--- src/rtl/uart_pkg.sv ---
// Shared UART definitions. The receiver and the transmitter both use these
// values so that the two ends of a link stay in lockstep.
package uart_pkg;

    localparam int DATA_BITS              = 8;
    localparam int BIT_IDX_W              = $clog2(DATA_BITS);
    localparam int RATE_FREQ_BAUD_DEFAULT = 434;   // 50 MHz / 115200 bps
    localparam int FIFO_DEPTH_DEFAULT     = 4;

    typedef enum logic [1:0] {
        ST_IDLE  = 2'd0,
        ST_START = 2'd1,
        ST_DATA  = 2'd2,
        ST_STOP  = 2'd3
    } tx_state_t;

    // Counter width for a modulo-n counter; never narrower than one bit.
    function automatic int cnt_width(input int n);
        return (n > 1) ? $clog2(n) : 1;
    endfunction

endpackage

--- src/rtl/uart_tx_fifo.sv ---
// Small synchronous write FIFO that sits between the peripheral bus and the
// transmitter. A push that arrives while full is accepted only when a pop
// frees a slot on the same edge; otherwise it is dropped without side effects.
module uart_tx_fifo #(
    parameter int DEPTH = 4,
    parameter int WIDTH = 8
) (
    input  logic             clk,
    input  logic             rst,
    input  logic             push_req,
    input  logic [WIDTH-1:0] wdata,
    input  logic             pop_req,
    output logic [WIDTH-1:0] rdata,
    output logic             empty,
    output logic             full,
    output logic             empty_next
);

    localparam int AW = $clog2(DEPTH);
    localparam logic [AW:0] CNT_ZERO = (AW + 1)'(0);
    localparam logic [AW:0] CNT_FULL = (AW + 1)'(DEPTH);

    logic [WIDTH-1:0] mem_r [DEPTH];
    logic [AW-1:0]    wr_ptr_r;
    logic [AW-1:0]    rd_ptr_r;
    logic [AW:0]      count_r;
    logic [AW:0]      count_next_s;
    logic             push_s;
    logic             pop_s;

    assign empty = (count_r == CNT_ZERO);
    assign full  = (count_r == CNT_FULL);
    assign rdata = mem_r[rd_ptr_r];

    // Qualify the requests and work out the next occupancy.
    always_comb begin
        pop_s        = pop_req & ~empty;
        push_s       = push_req & (~full | pop_s);
        count_next_s = count_r;
        case ({push_s, pop_s})
            2'b10:   count_next_s = count_r + (AW + 1)'(1);
            2'b01:   count_next_s = count_r - (AW + 1)'(1);
            default: count_next_s = count_r;
        endcase
        empty_next = (count_next_s == CNT_ZERO);
    end

    // Storage, pointers and occupancy; pointers wrap modulo DEPTH.
    always_ff @(posedge clk or negedge rst) begin
        if (!rst) begin
            for (int i = 0; i < DEPTH; i++) begin
                mem_r[i] <= '0;
            end
            wr_ptr_r <= '0;
            rd_ptr_r <= '0;
            count_r  <= '0;
        end else begin
            if (push_s) begin
                mem_r[wr_ptr_r] <= wdata;
                wr_ptr_r        <= wr_ptr_r + AW'(1);
            end
            if (pop_s) begin
                rd_ptr_r <= rd_ptr_r + AW'(1);
            end
            count_r <= count_next_s;
        end
    end

endmodule

--- src/rtl/uart_tx.sv ---
// 8N1 UART transmitter, LSB first. Bytes are queued through a small FIFO and
// sent back to back with no idle gap; bit timing matches the receiver.
module uart_tx
    import uart_pkg::*;
#(
    parameter int RATE_FREQ_BAUD = RATE_FREQ_BAUD_DEFAULT,
    parameter int FIFO_DEPTH     = FIFO_DEPTH_DEFAULT
) (
    input  logic                 clk,
    input  logic                 rst,
    input  logic [DATA_BITS-1:0] data_in,
    input  logic                 data_wr,
    output logic                 tx,
    output logic                 full,
    output logic                 busy
);

    localparam int CNT_W = cnt_width(RATE_FREQ_BAUD);
    localparam logic [CNT_W-1:0]     CNT_LAST = CNT_W'(RATE_FREQ_BAUD - 1);
    localparam logic [BIT_IDX_W-1:0] BIT_LAST = BIT_IDX_W'(DATA_BITS - 1);

    tx_state_t              state_r;
    tx_state_t              state_next_s;
    logic [CNT_W-1:0]       baud_cnt_r;
    logic [CNT_W-1:0]       baud_cnt_next_s;
    logic                   baud_expire_s;
    logic [BIT_IDX_W-1:0]   bit_idx_r;
    logic [BIT_IDX_W-1:0]   bit_idx_next_s;
    logic [DATA_BITS-1:0]   shift_r;
    logic [DATA_BITS-1:0]   shift_next_s;
    logic                   tx_r;
    logic                   tx_next_s;
    logic                   busy_r;
    logic                   busy_next_s;
    logic                   pop_s;
    logic [DATA_BITS-1:0]   fifo_head_s;
    logic                   fifo_empty_s;
    logic                   fifo_full_s;
    logic                   fifo_empty_next_s;

    uart_tx_fifo #(
        .DEPTH (FIFO_DEPTH),
        .WIDTH (DATA_BITS)
    ) u_fifo (
        .clk        (clk),
        .rst        (rst),
        .push_req   (data_wr),
        .wdata      (data_in),
        .pop_req    (pop_s),
        .rdata      (fifo_head_s),
        .empty      (fifo_empty_s),
        .full       (fifo_full_s),
        .empty_next (fifo_empty_next_s)
    );

    assign baud_expire_s = (baud_cnt_r == CNT_LAST);
    assign tx            = tx_r;
    assign busy          = busy_r;
    assign full          = fifo_full_s;

    // FSM state register.
    always_ff @(posedge clk or negedge rst) begin
        if (!rst) begin
            state_r <= ST_IDLE;
        end else begin
            state_r <= state_next_s;
        end
    end

    // FSM next-state logic; STOP chains straight into START when data waits.
    always_comb begin
        state_next_s = state_r;
        case (state_r)
            ST_IDLE: begin
                if (!fifo_empty_s) begin
                    state_next_s = ST_START;
                end else begin
                    state_next_s = ST_IDLE;
                end
            end
            ST_START: begin
                if (baud_expire_s) begin
                    state_next_s = ST_DATA;
                end else begin
                    state_next_s = ST_START;
                end
            end
            ST_DATA: begin
                if (baud_expire_s && (bit_idx_r == BIT_LAST)) begin
                    state_next_s = ST_STOP;
                end else begin
                    state_next_s = ST_DATA;
                end
            end
            ST_STOP: begin
                if (!baud_expire_s) begin
                    state_next_s = ST_STOP;
                end else if (!fifo_empty_s) begin
                    state_next_s = ST_START;
                end else begin
                    state_next_s = ST_IDLE;
                end
            end
            default: state_next_s = ST_IDLE;
        endcase
    end

    // FSM outputs: pop request, datapath next values and the next line level.
    always_comb begin
        pop_s           = 1'b0;
        baud_cnt_next_s = '0;
        bit_idx_next_s  = '0;
        shift_next_s    = shift_r;
        tx_next_s       = 1'b1;
        busy_next_s     = 1'b0;

        case (state_r)
            ST_IDLE: pop_s = ~fifo_empty_s;
            ST_STOP: pop_s = baud_expire_s & ~fifo_empty_s;
            default: pop_s = 1'b0;
        endcase

        // The counter is parked at zero in IDLE, so a pop always starts a full bit.
        if (state_r == ST_IDLE) begin
            baud_cnt_next_s = '0;
        end else if (baud_expire_s) begin
            baud_cnt_next_s = '0;
        end else begin
            baud_cnt_next_s = baud_cnt_r + CNT_W'(1);
        end

        if (state_r != ST_DATA) begin
            bit_idx_next_s = '0;
        end else if (baud_expire_s) begin
            bit_idx_next_s = bit_idx_r + BIT_IDX_W'(1);
        end else begin
            bit_idx_next_s = bit_idx_r;
        end

        if (pop_s) begin
            shift_next_s = fifo_head_s;
        end else if ((state_r == ST_DATA) && baud_expire_s) begin
            shift_next_s = {1'b0, shift_r[DATA_BITS-1:1]};
        end else begin
            shift_next_s = shift_r;
        end

        // The line level is chosen from the next state so tx stays a flop output.
        case (state_next_s)
            ST_IDLE:  tx_next_s = 1'b1;
            ST_START: tx_next_s = 1'b0;
            ST_DATA:  tx_next_s = shift_next_s[0];
            ST_STOP:  tx_next_s = 1'b1;
            default:  tx_next_s = 1'b1;
        endcase

        busy_next_s = (state_next_s != ST_IDLE) | ~fifo_empty_next_s;
    end

    // Datapath and output registers.
    always_ff @(posedge clk or negedge rst) begin
        if (!rst) begin
            baud_cnt_r <= '0;
            bit_idx_r  <= '0;
            shift_r    <= '0;
            tx_r       <= 1'b1;
            busy_r     <= 1'b0;
        end else begin
            baud_cnt_r <= baud_cnt_next_s;
            bit_idx_r  <= bit_idx_next_s;
            shift_r    <= shift_next_s;
            tx_r       <= tx_next_s;
            busy_r     <= busy_next_s;
        end
    end

endmodule

--- config.mk ---
export PLATFORM = ihp-sg13g2
export DESIGN_NAME = uart_tx
export DESIGN_NICKNAME = d
export VERILOG_FILES = /design/src/rtl/uart_pkg.sv /design/src/rtl/uart_tx_fifo.sv /design/src/rtl/uart_tx.sv
export SDC_FILE = /design/constraint.sdc
export NUM_CORES = 1
export LEC_CHECK = 0
export ABC_AREA = 1
export BUFFER_PORTS_ARGS = -buffer_cell sg13g2_buf_2
export CAP_MARGIN = 25
export CORE_ASPECT_RATIO = 1.75
export CORE_MARGIN = 20
export CORE_UTILIZATION = 53
export DETAILED_ROUTE_END_ITERATION = 8
export PLACE_DENSITY = 0.76
export SETUP_SLACK_MARGIN = 0.15
export SYNTH_ARGS = -nofsm -noshare
export SYNTH_HDL_FRONTEND = slang
export SYNTH_SLANG_ARGS = --single-unit
--- constraint.sdc ---
create_clock -name clk -period 1.4 [get_ports clk]
set_clock_uncertainty 0.2 [all_clocks]
set_input_delay 0.28 -clock clk [delete_from_list [all_inputs] [get_ports clk]]
set_output_delay 0.28 -clock clk [all_outputs]
set_load 0.01 [all_outputs]
==> results by group, run 1 <==
Setup path
  – Crit Path Max Fanout: 8
  – Crit path DAT: between 1500 and 2000 ps
  – Most used cell, CP: nand2_2
  – CP peak stage delay: 190 ps
  – Worst path required time: 1420 ps
  – Setup CP Type: flop to flop
  – Slowest CP cell: dfrbpq_2
  – Startpoint types: flop
  – Crit Reg-Reg Startpoint: baud_cnt_r[4]
  – Critical path, cell by cell: nand2_2, nor2_2, nand3_1, nand2_2, nand2_2, nand2_2, buf_1, buf_1, nand4_1, buf_4, nand2_1, nand2_1
  – Worst Setup SP: baud_cnt_r[4]
  – Crit. End Element: flop

Floorplanning
  – I/O pin count: 14
  – Die H: 176 um
  – Row count: 35
  – Starting Density: 55.0%
  – Core area: 10200 um2
  – Total Die Area: a little over 20000 um2
  – Die Wd: 118 um
  – Tap Cells: 0

Power and ir drop
  – PD cells: 823 nW/um2
  – Power, Total: 6050 uW
  – Leakage: 0.233 uW
  – Maximum vdd drop: 12300 uV

Clock tree
  – H-tree Lvls: 4
  – Root Buffer: buf_4
  – Clk sinks: between 60 and 70
  – CTS max path bufs: 2
  – CTS Buf Count: 17
  – Clock slew at reported path FFs: ~30 ps
  – CTS tree: done
  – Clock Latency Late Sink: between 300 and 400 ps

Logic synthesis
  – Cell area after synthesis: 5630 um2
  – Post-synthesis simple-gate area fraction: 29.1%
  – Synth top cells by count: nand2_1 (98), dfrbpq_1 (63), inv_1 (36)
  – Yosys top cell area share: 54.8%
  – XOR/XNOR Fraction of Synth Area: 2.06%
  – #FFs+latches synth: 63
  – Yosys cell types: 24
  – Sequential share of the synthesized area: 54.8%
  – Count leader, synth: nand2_1
  – Syn nets: 380
  – Synth warnings: 1
  – Cells after synthesis: 369
  – Synth top area cells: dfrbpq_1 (55%), nand2_1 (13%), nand3_1 (4.2%)
  – Area leader, netlist: dfrbpq_1
  – Mux cell area share after synthesis: 0%
  – Post-synth top flop: dfrbpq_1
  – Avg Synthesized Cell Area: 15.3 um2
  – Complex-gate fraction of the synthesized area: ~8.2%
  – Largest family of logic cells by synthesized area: simple AND/OR/NAND/NOR gates

Timing
  – Max transition margin: between 90% and 100%
  – Max-fanout violation count: 1
  – Hold Vio Cnt, Final: 0
  – Slew Viols, Final: 0
  – F_max: 661 MHz
  – Crit path time final: 1510 ps
  – Final worst slack: -112 ps
  – Setup TNS: -3060 ps
  – Final hold slack: 86.0 ps
  – Worst-margin pin slew: 222 ps
  – Period utilisation layout: 108%
  – Final setup vio count: a little over 50
  – Unrepaired setup endpoints after global routing: true

Route
  – Routed Metal4 length: 706 um
  – Vias/cell: 5.98
  – Vias: 3019
  – WL/cell: 22.4 um
  – DRT antenna net count: 0
  – Final wirelength: about 11 mm
  – Initial DRC count: 219
  – Drt first pass iters: 4
  – Metal3 Routed Length: 3.70 mm
  – Metal2 wire length: about 6.9 mm
  – Drt drc: 0

Cells and area
  – Fin area: about 7300 um2
  – Fraction of layout cells with a size suffix above 1: between 20% and 30%
  – NumNets Final: 503
  – Non-Filler Instances: about 500
  – Layout area overhead: 30.6%
  – N_diodes: 0

Global routing
  – Total Routing Usage GR: 7.48%
  – Vias in the first global route: 2740
  – First-pass GRT wire length: 17.3 mm
  – Gr ovfl total: 0
  – Largest net degree at the start of global routing: 17
  – Initial antenna violation count: 0

Flow run
  – Max-cap violations: 0

Run status
  – Status: complete, but fails checks
  – Failing checks: fanout limit, setup timing

Place
  – Routability congestion estimate: 0.474
  – Dpl hpwl: 7.59 mm
  – Placed Area: 6110 um2
  – Port Buf Inserts: 13
  – Placed cell count: 424

Min path
  – Worst Hold Class: input port to flop
  – Hold Startpoint: data_wr
-- flip-flops by register name, indices dropped and copies added, names as in the netlist --
register and cells:
u_fifo.mem_r 32, baud_cnt_r 9, shift_r 8, bit_idx_r 3, u_fifo.count_r 3, state_r 2, u_fifo.rd_ptr_r 2, u_fifo.wr_ptr_r 2
busy 1, tx 1
-- worst max-delay path: cells and delay by family (launching register included) --
family	cells	cell delay (ps)
buffers and inverters	3	280
and+or+nand+nor	9	710
DFF	1	190
-- worst paths after layout --
| path | to | slack, ps | cells past startpoint |
|---|---|---|---|
| min | u_fifo.count_r[2] | 90 | 4 |
| max | u_fifo.mem_r[17] | -110 | 12 |
| max in group asynchronous | shift_r[1] | 330 | 4 |
| min in group asynchronous | u_fifo.mem_r[23] | 350 | 2 |
| min reg2reg | u_fifo.mem_r[12] | 90 | 2 |
| max reg2reg | u_fifo.mem_r[17] | -110 | 12 |
-- per-layer routing --
layer | part of all wire, % | vias up | global-route usage (%)
Metal3 | 33 | 127 | 8.29
Metal5 | 0 | - | 0
Metal4 | 6.2 | 0 | 0.0459
Metal1 | - | 1535 | -
Metal2 | 61 | 1357 | 23.7
-- report_power, final --
part / internal, uW / switching [uW] / total (uW)
Combinational: 565 / 678 / 1240
Clock: 974 / 531 / 1500
Sequential: 3090 / 208 / 3300
-- per-stage QoR --
| stage | util [%] | setup slack, ps |
|---|---|---|
| floorplan | - | -86.2 |
| global placement | 59.8 | 7.58 |
| detailed placement | 59.8 | -37.8 |
| CTS | 69.7 | -14.3 |
| global route | 71.9 | -195 |
| finish | 71.9 | -112 |
-- layout by cell type (no fill, tap or decap) --
master / n
nand4_1: 20
o21ai_1: 17
dfrbpq_2: 5
inv_1: 32
nor3_1: 7
buf_8: 23
dlygate4sd3_1: 9
buf_2: 29
a22oi_1: 12
nand3_1: 26
dfrbpq_1: 58
nor2b_2: 1
a21oi_1: 17
nand3b_1: 1
nor3_2: 6
a21oi_2: 2
nor2b_1: 1
buf_1: 82
nand2b_1: 2
xor2_1: 2
nor2_1: 19
xnor2_1: 6
nor2_2: 11
and2_2: 1
and2_1: 1
inv_2: 6
nand2_2: 34
buf_4: 6
nand2_1: 69
-- cell families (layout without fill, tap and decap cells) --
family | count (synthesis) | count (layout)
xor gates and xnor gates | 8 | 8
AOI/OAI and AO/OA | 48 | 48
buffers and inverters | 51 | 187
DFF | 63 | 63
and+or+nand+nor | 199 | 199
-- final cells by class --
cell class	count	area [um2]
clock buffer	31	494
clock inverter	1	5.44
fill	462	2880
inverter	37	212
multi-input combinational	255	2400
sequential	63	3100
timing repair buffer	118	1140
-- repair_timing --
item	CTS	global route
hold endpoints to repair	33	0
pin swaps	17	18
resized for setup	38	38
setup endpoints to repair	49	60
setup buffers	29	11
hold buffers	9	0
Power figures use the tool's default switching activity.
==> run 2, diff against run 1 <==
--- a/config.mk
+++ b/config.mk
@@ -10,9 +10,9 @@
 export CAP_MARGIN = 25
 export CORE_ASPECT_RATIO = 1.75
 export CORE_MARGIN = 20
-export CORE_UTILIZATION = 53
+export CORE_UTILIZATION = 54
 export DETAILED_ROUTE_END_ITERATION = 8
-export PLACE_DENSITY = 0.76
+export PLACE_DENSITY = 0.77
 export SETUP_SLACK_MARGIN = 0.15
 export SYNTH_ARGS = -nofsm -noshare
 export SYNTH_HDL_FRONTEND = slang
==> run 2 against run 1 <==
- the flow still finishes with violations (fanout limit, setup timing)
- total power is 1.1% lower
- sequential power hardly changed
- non-clock buffer count is 25 lower
- cell count is 5.0% lower
- clock-buffer cell count stayed put
- via count is 2.5% lower
- critical path type unchanged
==> results by group, run 2 (same netlist as run 1, synthesis figures left out) <==
Run status
  – Status: complete, but fails checks (unchanged)
  – Failing checks: fanout limit, setup timing (unchanged)

Setup path
  – CP Depth: 12 (unchanged)
  – Slowest CP cell: dfrbpq_2 (unchanged)
  – Startpoint types: flop (unchanged)
  – Crit path DAT: 1440 ps (was 1530 ps)
  – Crit Reg-Reg Startpoint: baud_cnt_r[0] (was baud_cnt_r[4])
  – R2r setup slk: -40 ps (was -110 ps)
  – Worst Setup SP: baud_cnt_r[0] (was baud_cnt_r[4])
  – Reg2reg path depth: 12 (unchanged)
  – CP peak stage delay: 190 ps (about the same)
  – R2R Path End: busy (was u_fifo.mem_r[17])
  – Most used cell, CP: nor2_2 (was nand2_2)
  – Crit. End Element: flop (unchanged)
  – Worst path required time: 1400 ps (was 1420 ps)
  – WP buf/inv: 4 (was 3)
  – Crit Path Max Fanout: 4 (was 8)
  – Delay-heaviest family, CP: simple AND/OR/NAND/NOR gates (unchanged)
  – Setup CP Type: flop to flop (unchanged)
  – Critical Path Sink: busy (was u_fifo.mem_r[17])
  – Critical path, cell by cell: nand2_1, nor2_2, nand3_1, buf_1, buf_2, buf_8, nand2_2, nand2b_1, nor2_2, inv_2, nor2_2, nand3_1 (was nand2_2, nor2_2, nand3_1, nand2_2, nand2_2, nand2_2, buf_1, buf_1, nand4_1, buf_4, nand2_1, nand2_1)

Global routing
  – Total Routing Usage GR: 7.74% (was 7.48%)
  – Vias in the first global route: 2799 (was 2740)
  – Gr ovfl total: 0 (unchanged)
  – Largest net degree at the start of global routing: 17 (unchanged)
  – Initial antenna violation count: 0 (unchanged)
  – First-pass GRT wire length: 17.4 mm (was 17.3 mm)

Route
  – DRT antenna net count: 0 (unchanged)
  – Drt drc: 0 (unchanged)
  – Initial DRC count: 223 (was 219)
  – Routed Metal4 length: 1.02 mm (was 706 um)
  – Vias: 2944 (was 3019)
  – Metal3 Routed Length: 3.48 mm (was 3.70 mm)
  – Metal2 wire length: 6.46 mm (was 6.93 mm)
  – Final wirelength: 11.0 mm (was 11.3 mm)
  – Drt first pass iters: 4 (unchanged)
  – WL/cell: 22.9 um (was 22.4 um)
  – Vias/cell: 6.13 (was 5.98)

Timing
  – Hold Vio Cnt, Final: 0 (unchanged)
  – Worst-margin pin slew: 229 ps (was 222 ps)
  – Final worst slack: -39.4 ps (was -112 ps)
  – Crit path time final: 1440 ps (was 1510 ps)
  – Final hold slack: 71.8 ps (was 86.0 ps)
  – Setup TNS: -554 ps (was -3060 ps)
  – Period utilisation layout: 103% (was 108%)
  – Max-fanout violation count: 1 (unchanged)
  – Unrepaired setup endpoints after global routing: true (unchanged)
  – F_max: 695 MHz (was 661 MHz)
  – Slew Viols, Final: 0 (unchanged)
  – Final setup vio count: 29 (was 51)
  – Max transition margin: 90.9% (was 91.1%)

Min path
  – Worst Hold Class: input port to flop (unchanged)

Cells and area
  – Fraction of layout cells with a size suffix above 1: 28.1% (was 24.6%)
  – N_diodes: 0 (unchanged)
  – Most common cell after layout, fill and taps aside: nand2_1 (was buf_1)
  – Non-Filler Instances: 480 (was 505)
  – NumNets Final: 478 (was 503)
  – Biggest regs: u_fifo.mem_r x32, baud_cnt_r x9, shift_r x8 (unchanged)
  – Fill count: 474 (was 462)
  – Biggest register: u_fifo.mem_r (unchanged)
  – Layout area overhead: 28.2% (was 30.6%)
  – Commonest cells after routing, fill and taps aside: nand2_1 (60), buf_1 (58), dfrbpq_1 (56) (was buf_1 (82), nand2_1 (69), dfrbpq_1 (58))
  – Max FFs per register: 32 (unchanged)

Power and ir drop
  – Leakage: 0.233 uW (about the same)
  – PD cells: 829 nW/um2 (was 823 nW/um2)
  – Maximum vdd drop: 13800 uV (was 12300 uV)

Clock tree
  – H-tree Lvls: 4 (unchanged)
  – Clk sinks: 63 (unchanged)
  – Clock Latency Late Sink: 330 ps (about the same)
  – CTS Buf Count: 17 (unchanged)
  – CTS max path bufs: 2 (unchanged)
  – CTS tree: done (unchanged)
  – Root Buffer: buf_4 (unchanged)
  – Clock slew at reported path FFs: 30 ps (about the same)

Flow run
  – Max-cap violations: 0 (unchanged)

Floorplanning
  – Row count: 35 (unchanged)
  – Core area: 10200 um2 (about the same)
  – Starting Density: 55.4% (was 55.0%)
  – Tap Cells: 0 (unchanged)
  – Die H: 175 um (was 176 um)
  – I/O pin count: 14 (unchanged)
  – Total Die Area: 20500 um2 (was 20800 um2)
  – Die Wd: 117 um (was 118 um)

Place
  – Routability congestion estimate: 0.476 (was 0.474)
  – Dpl hpwl: 7.95 mm (was 7.59 mm)
  – Placed cell count: 424 (unchanged)
  – Port Buf Inserts: 13 (unchanged)
run 2: changes by cell type in the layout (fill, tap and decap cells not counted), sizes merged:
cell / delta
buf: -25
run 2: layer usage:
metal | vias to the layer above | GRT usage, % | share of wire (%)
Metal5 | - | 0 | 0.21
Metal3 | 149 | 8.97 | 32
Metal1 | 1492 | - | -
Metal2 | 1300 | 23.8 | 59
Metal4 | 3 | 0.231 | 9.3
run 2: layout make-up:
type                            instances  area, um2  share of cell area, %
Clock buffer                           31        494                   6.84
Timing Repair Buffer                   93        969                   13.4
Multi-Input combinational cell        255       2440                   33.8
Inverter                               37        210                   2.92
Clock inverter                          1       5.44                 0.0754
Sequential cell                        63       3100                   42.9
run 2: per-stage QoR:
step	utilization, %	area, um2	power, uW	setup slack [ps]
finish	71.0	7220	5980	-39.4
detailed placement	60.1	6110	4270	-23.5
floorplan	-	5650	3920	-86.2
global placement	60.1	6110	4240	49.5
CTS	68.5	6960	5920	-12.0
global route	71.0	7220	6270	-128
run 2: worst register-to-register path: stages, from the launching register on:
cell,delay [ps]
dfrbpq_2,190
nand2_1,80
nor2_2,60
nand3_1,150
buf_1,110
buf_2,80
buf_8,80
nand2_2,30
nand2b_1,70
nor2_2,80
inv_2,40
nor2_2,80
nand3_1,80
run 2: power breakdown:
group          total, uW  switching, uW  internal (uW)
clock network       1500            525            973
logic               1170            648            523
registers           3310            219           3100
total               5980           1390           4590
run 2: timing repair:
item	in CTS	in global routing
setup endpoints to repair	52	57
hold buffers	9	0
gates resized for setup	38	46
hold endpoints to repair	33	0
pin swaps	5	11
setup buffers	7	8
run 2: worst min path at each step:
stage,start,end,cells after the start,slack [ps]
2_1_floorplan,u_fifo.mem_r[31],u_fifo.mem_r[31],2,70
3_3_place_gp,u_fifo.mem_r[8],u_fifo.mem_r[8],2,80
3_5_place_dp,u_fifo.mem_r[31],u_fifo.mem_r[31],2,80
4_1_cts,data_wr,u_fifo.count_r[2],4,70
5_1_grt,data_wr,u_fifo.count_r[2],4,60
6_report,data_wr,u_fifo.count_r[2],4,70
==> run 3, diff against run 2 <==
--- a/config.mk
+++ b/config.mk
@@ -14,6 +14,7 @@
 export DETAILED_ROUTE_END_ITERATION = 8
 export PLACE_DENSITY = 0.77
 export SETUP_SLACK_MARGIN = 0.15
+export SKIP_CTS_REPAIR_TIMING = 1
 export SYNTH_ARGS = -nofsm -noshare
 export SYNTH_HDL_FRONTEND = slang
 export SYNTH_SLANG_ARGS = --single-unit
==> run 3 against run 2 <==
- the run still ends with fanout limit, setup timing unresolved
- via count decreased by 1.9%
- sequential share of layout area up 0.98 points
- critical path type unchanged
- clock power about the same
- utilization down 1.7 points
- cell area decreased by 2.4%
- hold slack better by 3.5 ps
- die area unchanged
- combinational power down 7%
- non-clock buffer count decreased by 8
- total power fell by 1.3%
- largest power group unchanged
- fmax shrank 5.6%
==> results by group, run 3 (same netlist as run 1, synthesis figures left out) <==
Timing
  – Max transition margin: 90.7% (was 90.9%)
  – F_max: 656 MHz (was 695 MHz)
  – Unrepaired setup endpoints after global routing: true (unchanged)
  – Worst-margin pin slew: 233 ps (was 229 ps)
  – Period utilisation layout: 109% (was 103%)
  – Crit path time final: 1520 ps (was 1440 ps)
  – Setup TNS: -1490 ps (was -554 ps)
  – Final worst slack: -125 ps (was -39.4 ps)
  – Max-fanout violation count: 1 (unchanged)
  – Hold Vio Cnt, Final: 0 (unchanged)
  – Slew Viols, Final: 0 (unchanged)
  – Final setup vio count: 40 (was 29)
  – Final hold slack: 75.3 ps (was 71.8 ps)

Route
  – DRT antenna net count: 0 (unchanged)
  – Drt first pass iters: 5 (was 4)
  – Vias/cell: 6.12 (was 6.13)
  – Vias: 2889 (was 2944)
  – Initial DRC count: 181 (was 223)
  – Metal2 wire length: 6.65 mm (was 6.46 mm)
  – Final wirelength: 10.8 mm (was 11.0 mm)
  – WL/cell: 23.0 um (was 22.9 um)
  – Metal3 Routed Length: 3.42 mm (was 3.48 mm)
  – Routed Metal4 length: 777 um (was 1.02 mm)
  – Drt drc: 0 (unchanged)

Setup path
  – Reg2reg path depth: 9 (was 12)
  – Worst path required time: 1410 ps (was 1400 ps)
  – Crit Path Max Fanout: 8 (was 4)
  – Setup CP Type: flop to flop (unchanged)
  – Crit. End Element: flop (unchanged)
  – CP peak stage delay: 200 ps (was 190 ps)
  – Critical path, cell by cell: nand2_1, nor2_2, nand3_1, nand2_2, nand2_2, a21oi_2, buf_4, nand4_1, nand2_2 (was nand2_1, nor2_2, nand3_1, buf_1, buf_2, buf_8, nand2_2, nand2b_1, nor2_2, inv_2, nor2_2, nand3_1)
  – Crit Reg-Reg Startpoint: baud_cnt_r[0] (unchanged)
  – Delay-heaviest family, CP: simple AND/OR/NAND/NOR gates (unchanged)
  – Slowest CP cell: dfrbpq_2 (unchanged)
  – Crit path DAT: 1540 ps (was 1440 ps)
  – Most used cell, CP: nand2_2 (was nor2_2)
  – WP buf/inv: 1 (was 4)
  – R2r setup slk: -120 ps (was -40 ps)
  – Startpoint types: flop (unchanged)
  – R2R Path End: u_fifo.mem_r[13] (was busy)

Place
  – Dpl hpwl: 7.95 mm (unchanged)
  – Placed cell count: 424 (unchanged)
  – Place WS: -23.5 ps (unchanged)
  – Placed Area: 6110 um2 (unchanged)
  – Routability congestion estimate: 0.476 (unchanged)
  – Port Buf Inserts: 13 (unchanged)

Clock tree
  – Clock Latency Late Sink: 340 ps (was 330 ps)
  – CTS max path bufs: 2 (unchanged)
  – Clk sinks: 63 (unchanged)
  – H-tree Lvls: 4 (unchanged)
  – CTS tree: done (unchanged)
  – CTS Buf Count: 17 (unchanged)
  – Clock slew at reported path FFs: 30 ps (about the same)
  – Root Buffer: buf_4 (unchanged)

Global routing
  – Vias in the first global route: 2700 (was 2799)
  – First-pass GRT wire length: 16.9 mm (was 17.4 mm)
  – Total Routing Usage GR: 7.56% (was 7.74%)
  – Gr ovfl total: 0 (unchanged)
  – Initial antenna violation count: 0 (unchanged)
  – Largest net degree at the start of global routing: 17 (unchanged)

Flow run
  – Max-cap violations: 0 (unchanged)

Floorplanning
  – Tap Cells: 0 (unchanged)
  – Die Wd: 117 um (unchanged)
  – Core area: 10200 um2 (unchanged)
  – Row count: 35 (unchanged)
  – Total Die Area: 20500 um2 (unchanged)
  – I/O pin count: 14 (unchanged)
  – Die H: 175 um (unchanged)
  – Starting Density: 55.4% (unchanged)

Cells and area
  – N_diodes: 0 (unchanged)
  – Biggest register: u_fifo.mem_r (unchanged)
  – Fin area: 7040 um2 (was 7220 um2)
  – Storage cell area: 3090 um2 (was 3100 um2)
  – Commonest cells after routing, fill and taps aside: nand2_1 (74), dfrbpq_1 (59), buf_1 (53) (was nand2_1 (60), buf_1 (58), dfrbpq_1 (56))
  – Fraction of layout cells with a size suffix above 1: 23.3% (was 28.1%)
  – Max FFs per register: 32 (unchanged)
  – Fill count: 487 (was 474)
  – Area of the multi-input gates: 2370 um2 (was 2440 um2)
  – NumNets Final: 470 (was 478)
  – Most common cell after layout, fill and taps aside: nand2_1 (unchanged)
  – Biggest regs: u_fifo.mem_r x32, baud_cnt_r x9, shift_r x8 (unchanged)
  – Non-Filler Instances: 472 (was 480)
  – Layout area overhead: 25.1% (was 28.2%)

Min path
  – Hold Crit Endpoint: u_fifo.count_r[2] (unchanged)
  – Hold Crit Depth: 4 (unchanged)
  – Worst Hold Class: input port to flop (unchanged)
  – Hold Startpoint: data_wr (unchanged)

Power and ir drop
  – Leakage: 0.240 uW (was 0.233 uW)
  – Maximum vdd drop: 17100 uV (was 13800 uV)
  – PD cells: 838 nW/um2 (was 829 nW/um2)

Run status
  – Status: complete, but fails checks (unchanged)
  – Failing checks: fanout limit, setup timing (unchanged)
run 3: cell count changes in the layout (fill, tap and decap cells not counted), sizes merged:
| cell | before | now |
|---|---|---|
| buf | 115 | 107 |
run 3: worst max path at each step:
stage                             endpoint  cells after the start  slack (ps)              start
after floorplan           u_fifo.mem_r[16]                     11         -90      baud_cnt_r[5]
after global placement    u_fifo.mem_r[16]                      9          50         state_r[0]
after detailed placement              busy                     10         -20      baud_cnt_r[5]
after CTS                             full                      5        -190  u_fifo.count_r[0]
after global routing      u_fifo.mem_r[13]                      9        -210      baud_cnt_r[0]
final                     u_fifo.mem_r[13]                      9        -120      baud_cnt_r[0]
run 3: routing by layer:
| layer | up-vias | share of wire, % | global-route usage, % |
|---|---|---|---|
| Metal1 | 1470 | - | - |
| Metal5 | - | 0 | 0 |
| Metal4 | 0 | 7.2 | 0.139 |
| Metal3 | 132 | 32 | 8.94 |
| Metal2 | 1287 | 61 | 23.1 |
run 3: area by class of cell:
type / instances / share of cell area (%)
clock buffer: 31 / 7.01
clock inverter: 1 / 0.0773
inverter: 37 / 2.94
multi-input combinational: 255 / 33.7
sequential: 63 / 43.9
timing repair buffer: 85 / 12.4
run 3: worst register-to-register path, stage by stage (launching register included):
cell      delay [ps]
dfrbpq_2         200
nand2_1           80
nor2_2            80
nand3_1          140
nand2_2           80
nand2_2           90
a21oi_2          150
buf_4            160
nand4_1          160
nand2_2           80
run 3: power breakdown:
group | switching (uW) | internal, uW
Sequential | 213 | 3090
Combinational | 624 | 469
Clock | 533 | 975
run 3: per-stage QoR:
step	total power, uW	util, %
after floorplan	3920	-
after global placement	4240	60.1
after detailed placement	4270	60.1
after CTS	5780	65.1
after global routing	6170	69.3
final	5900	69.3
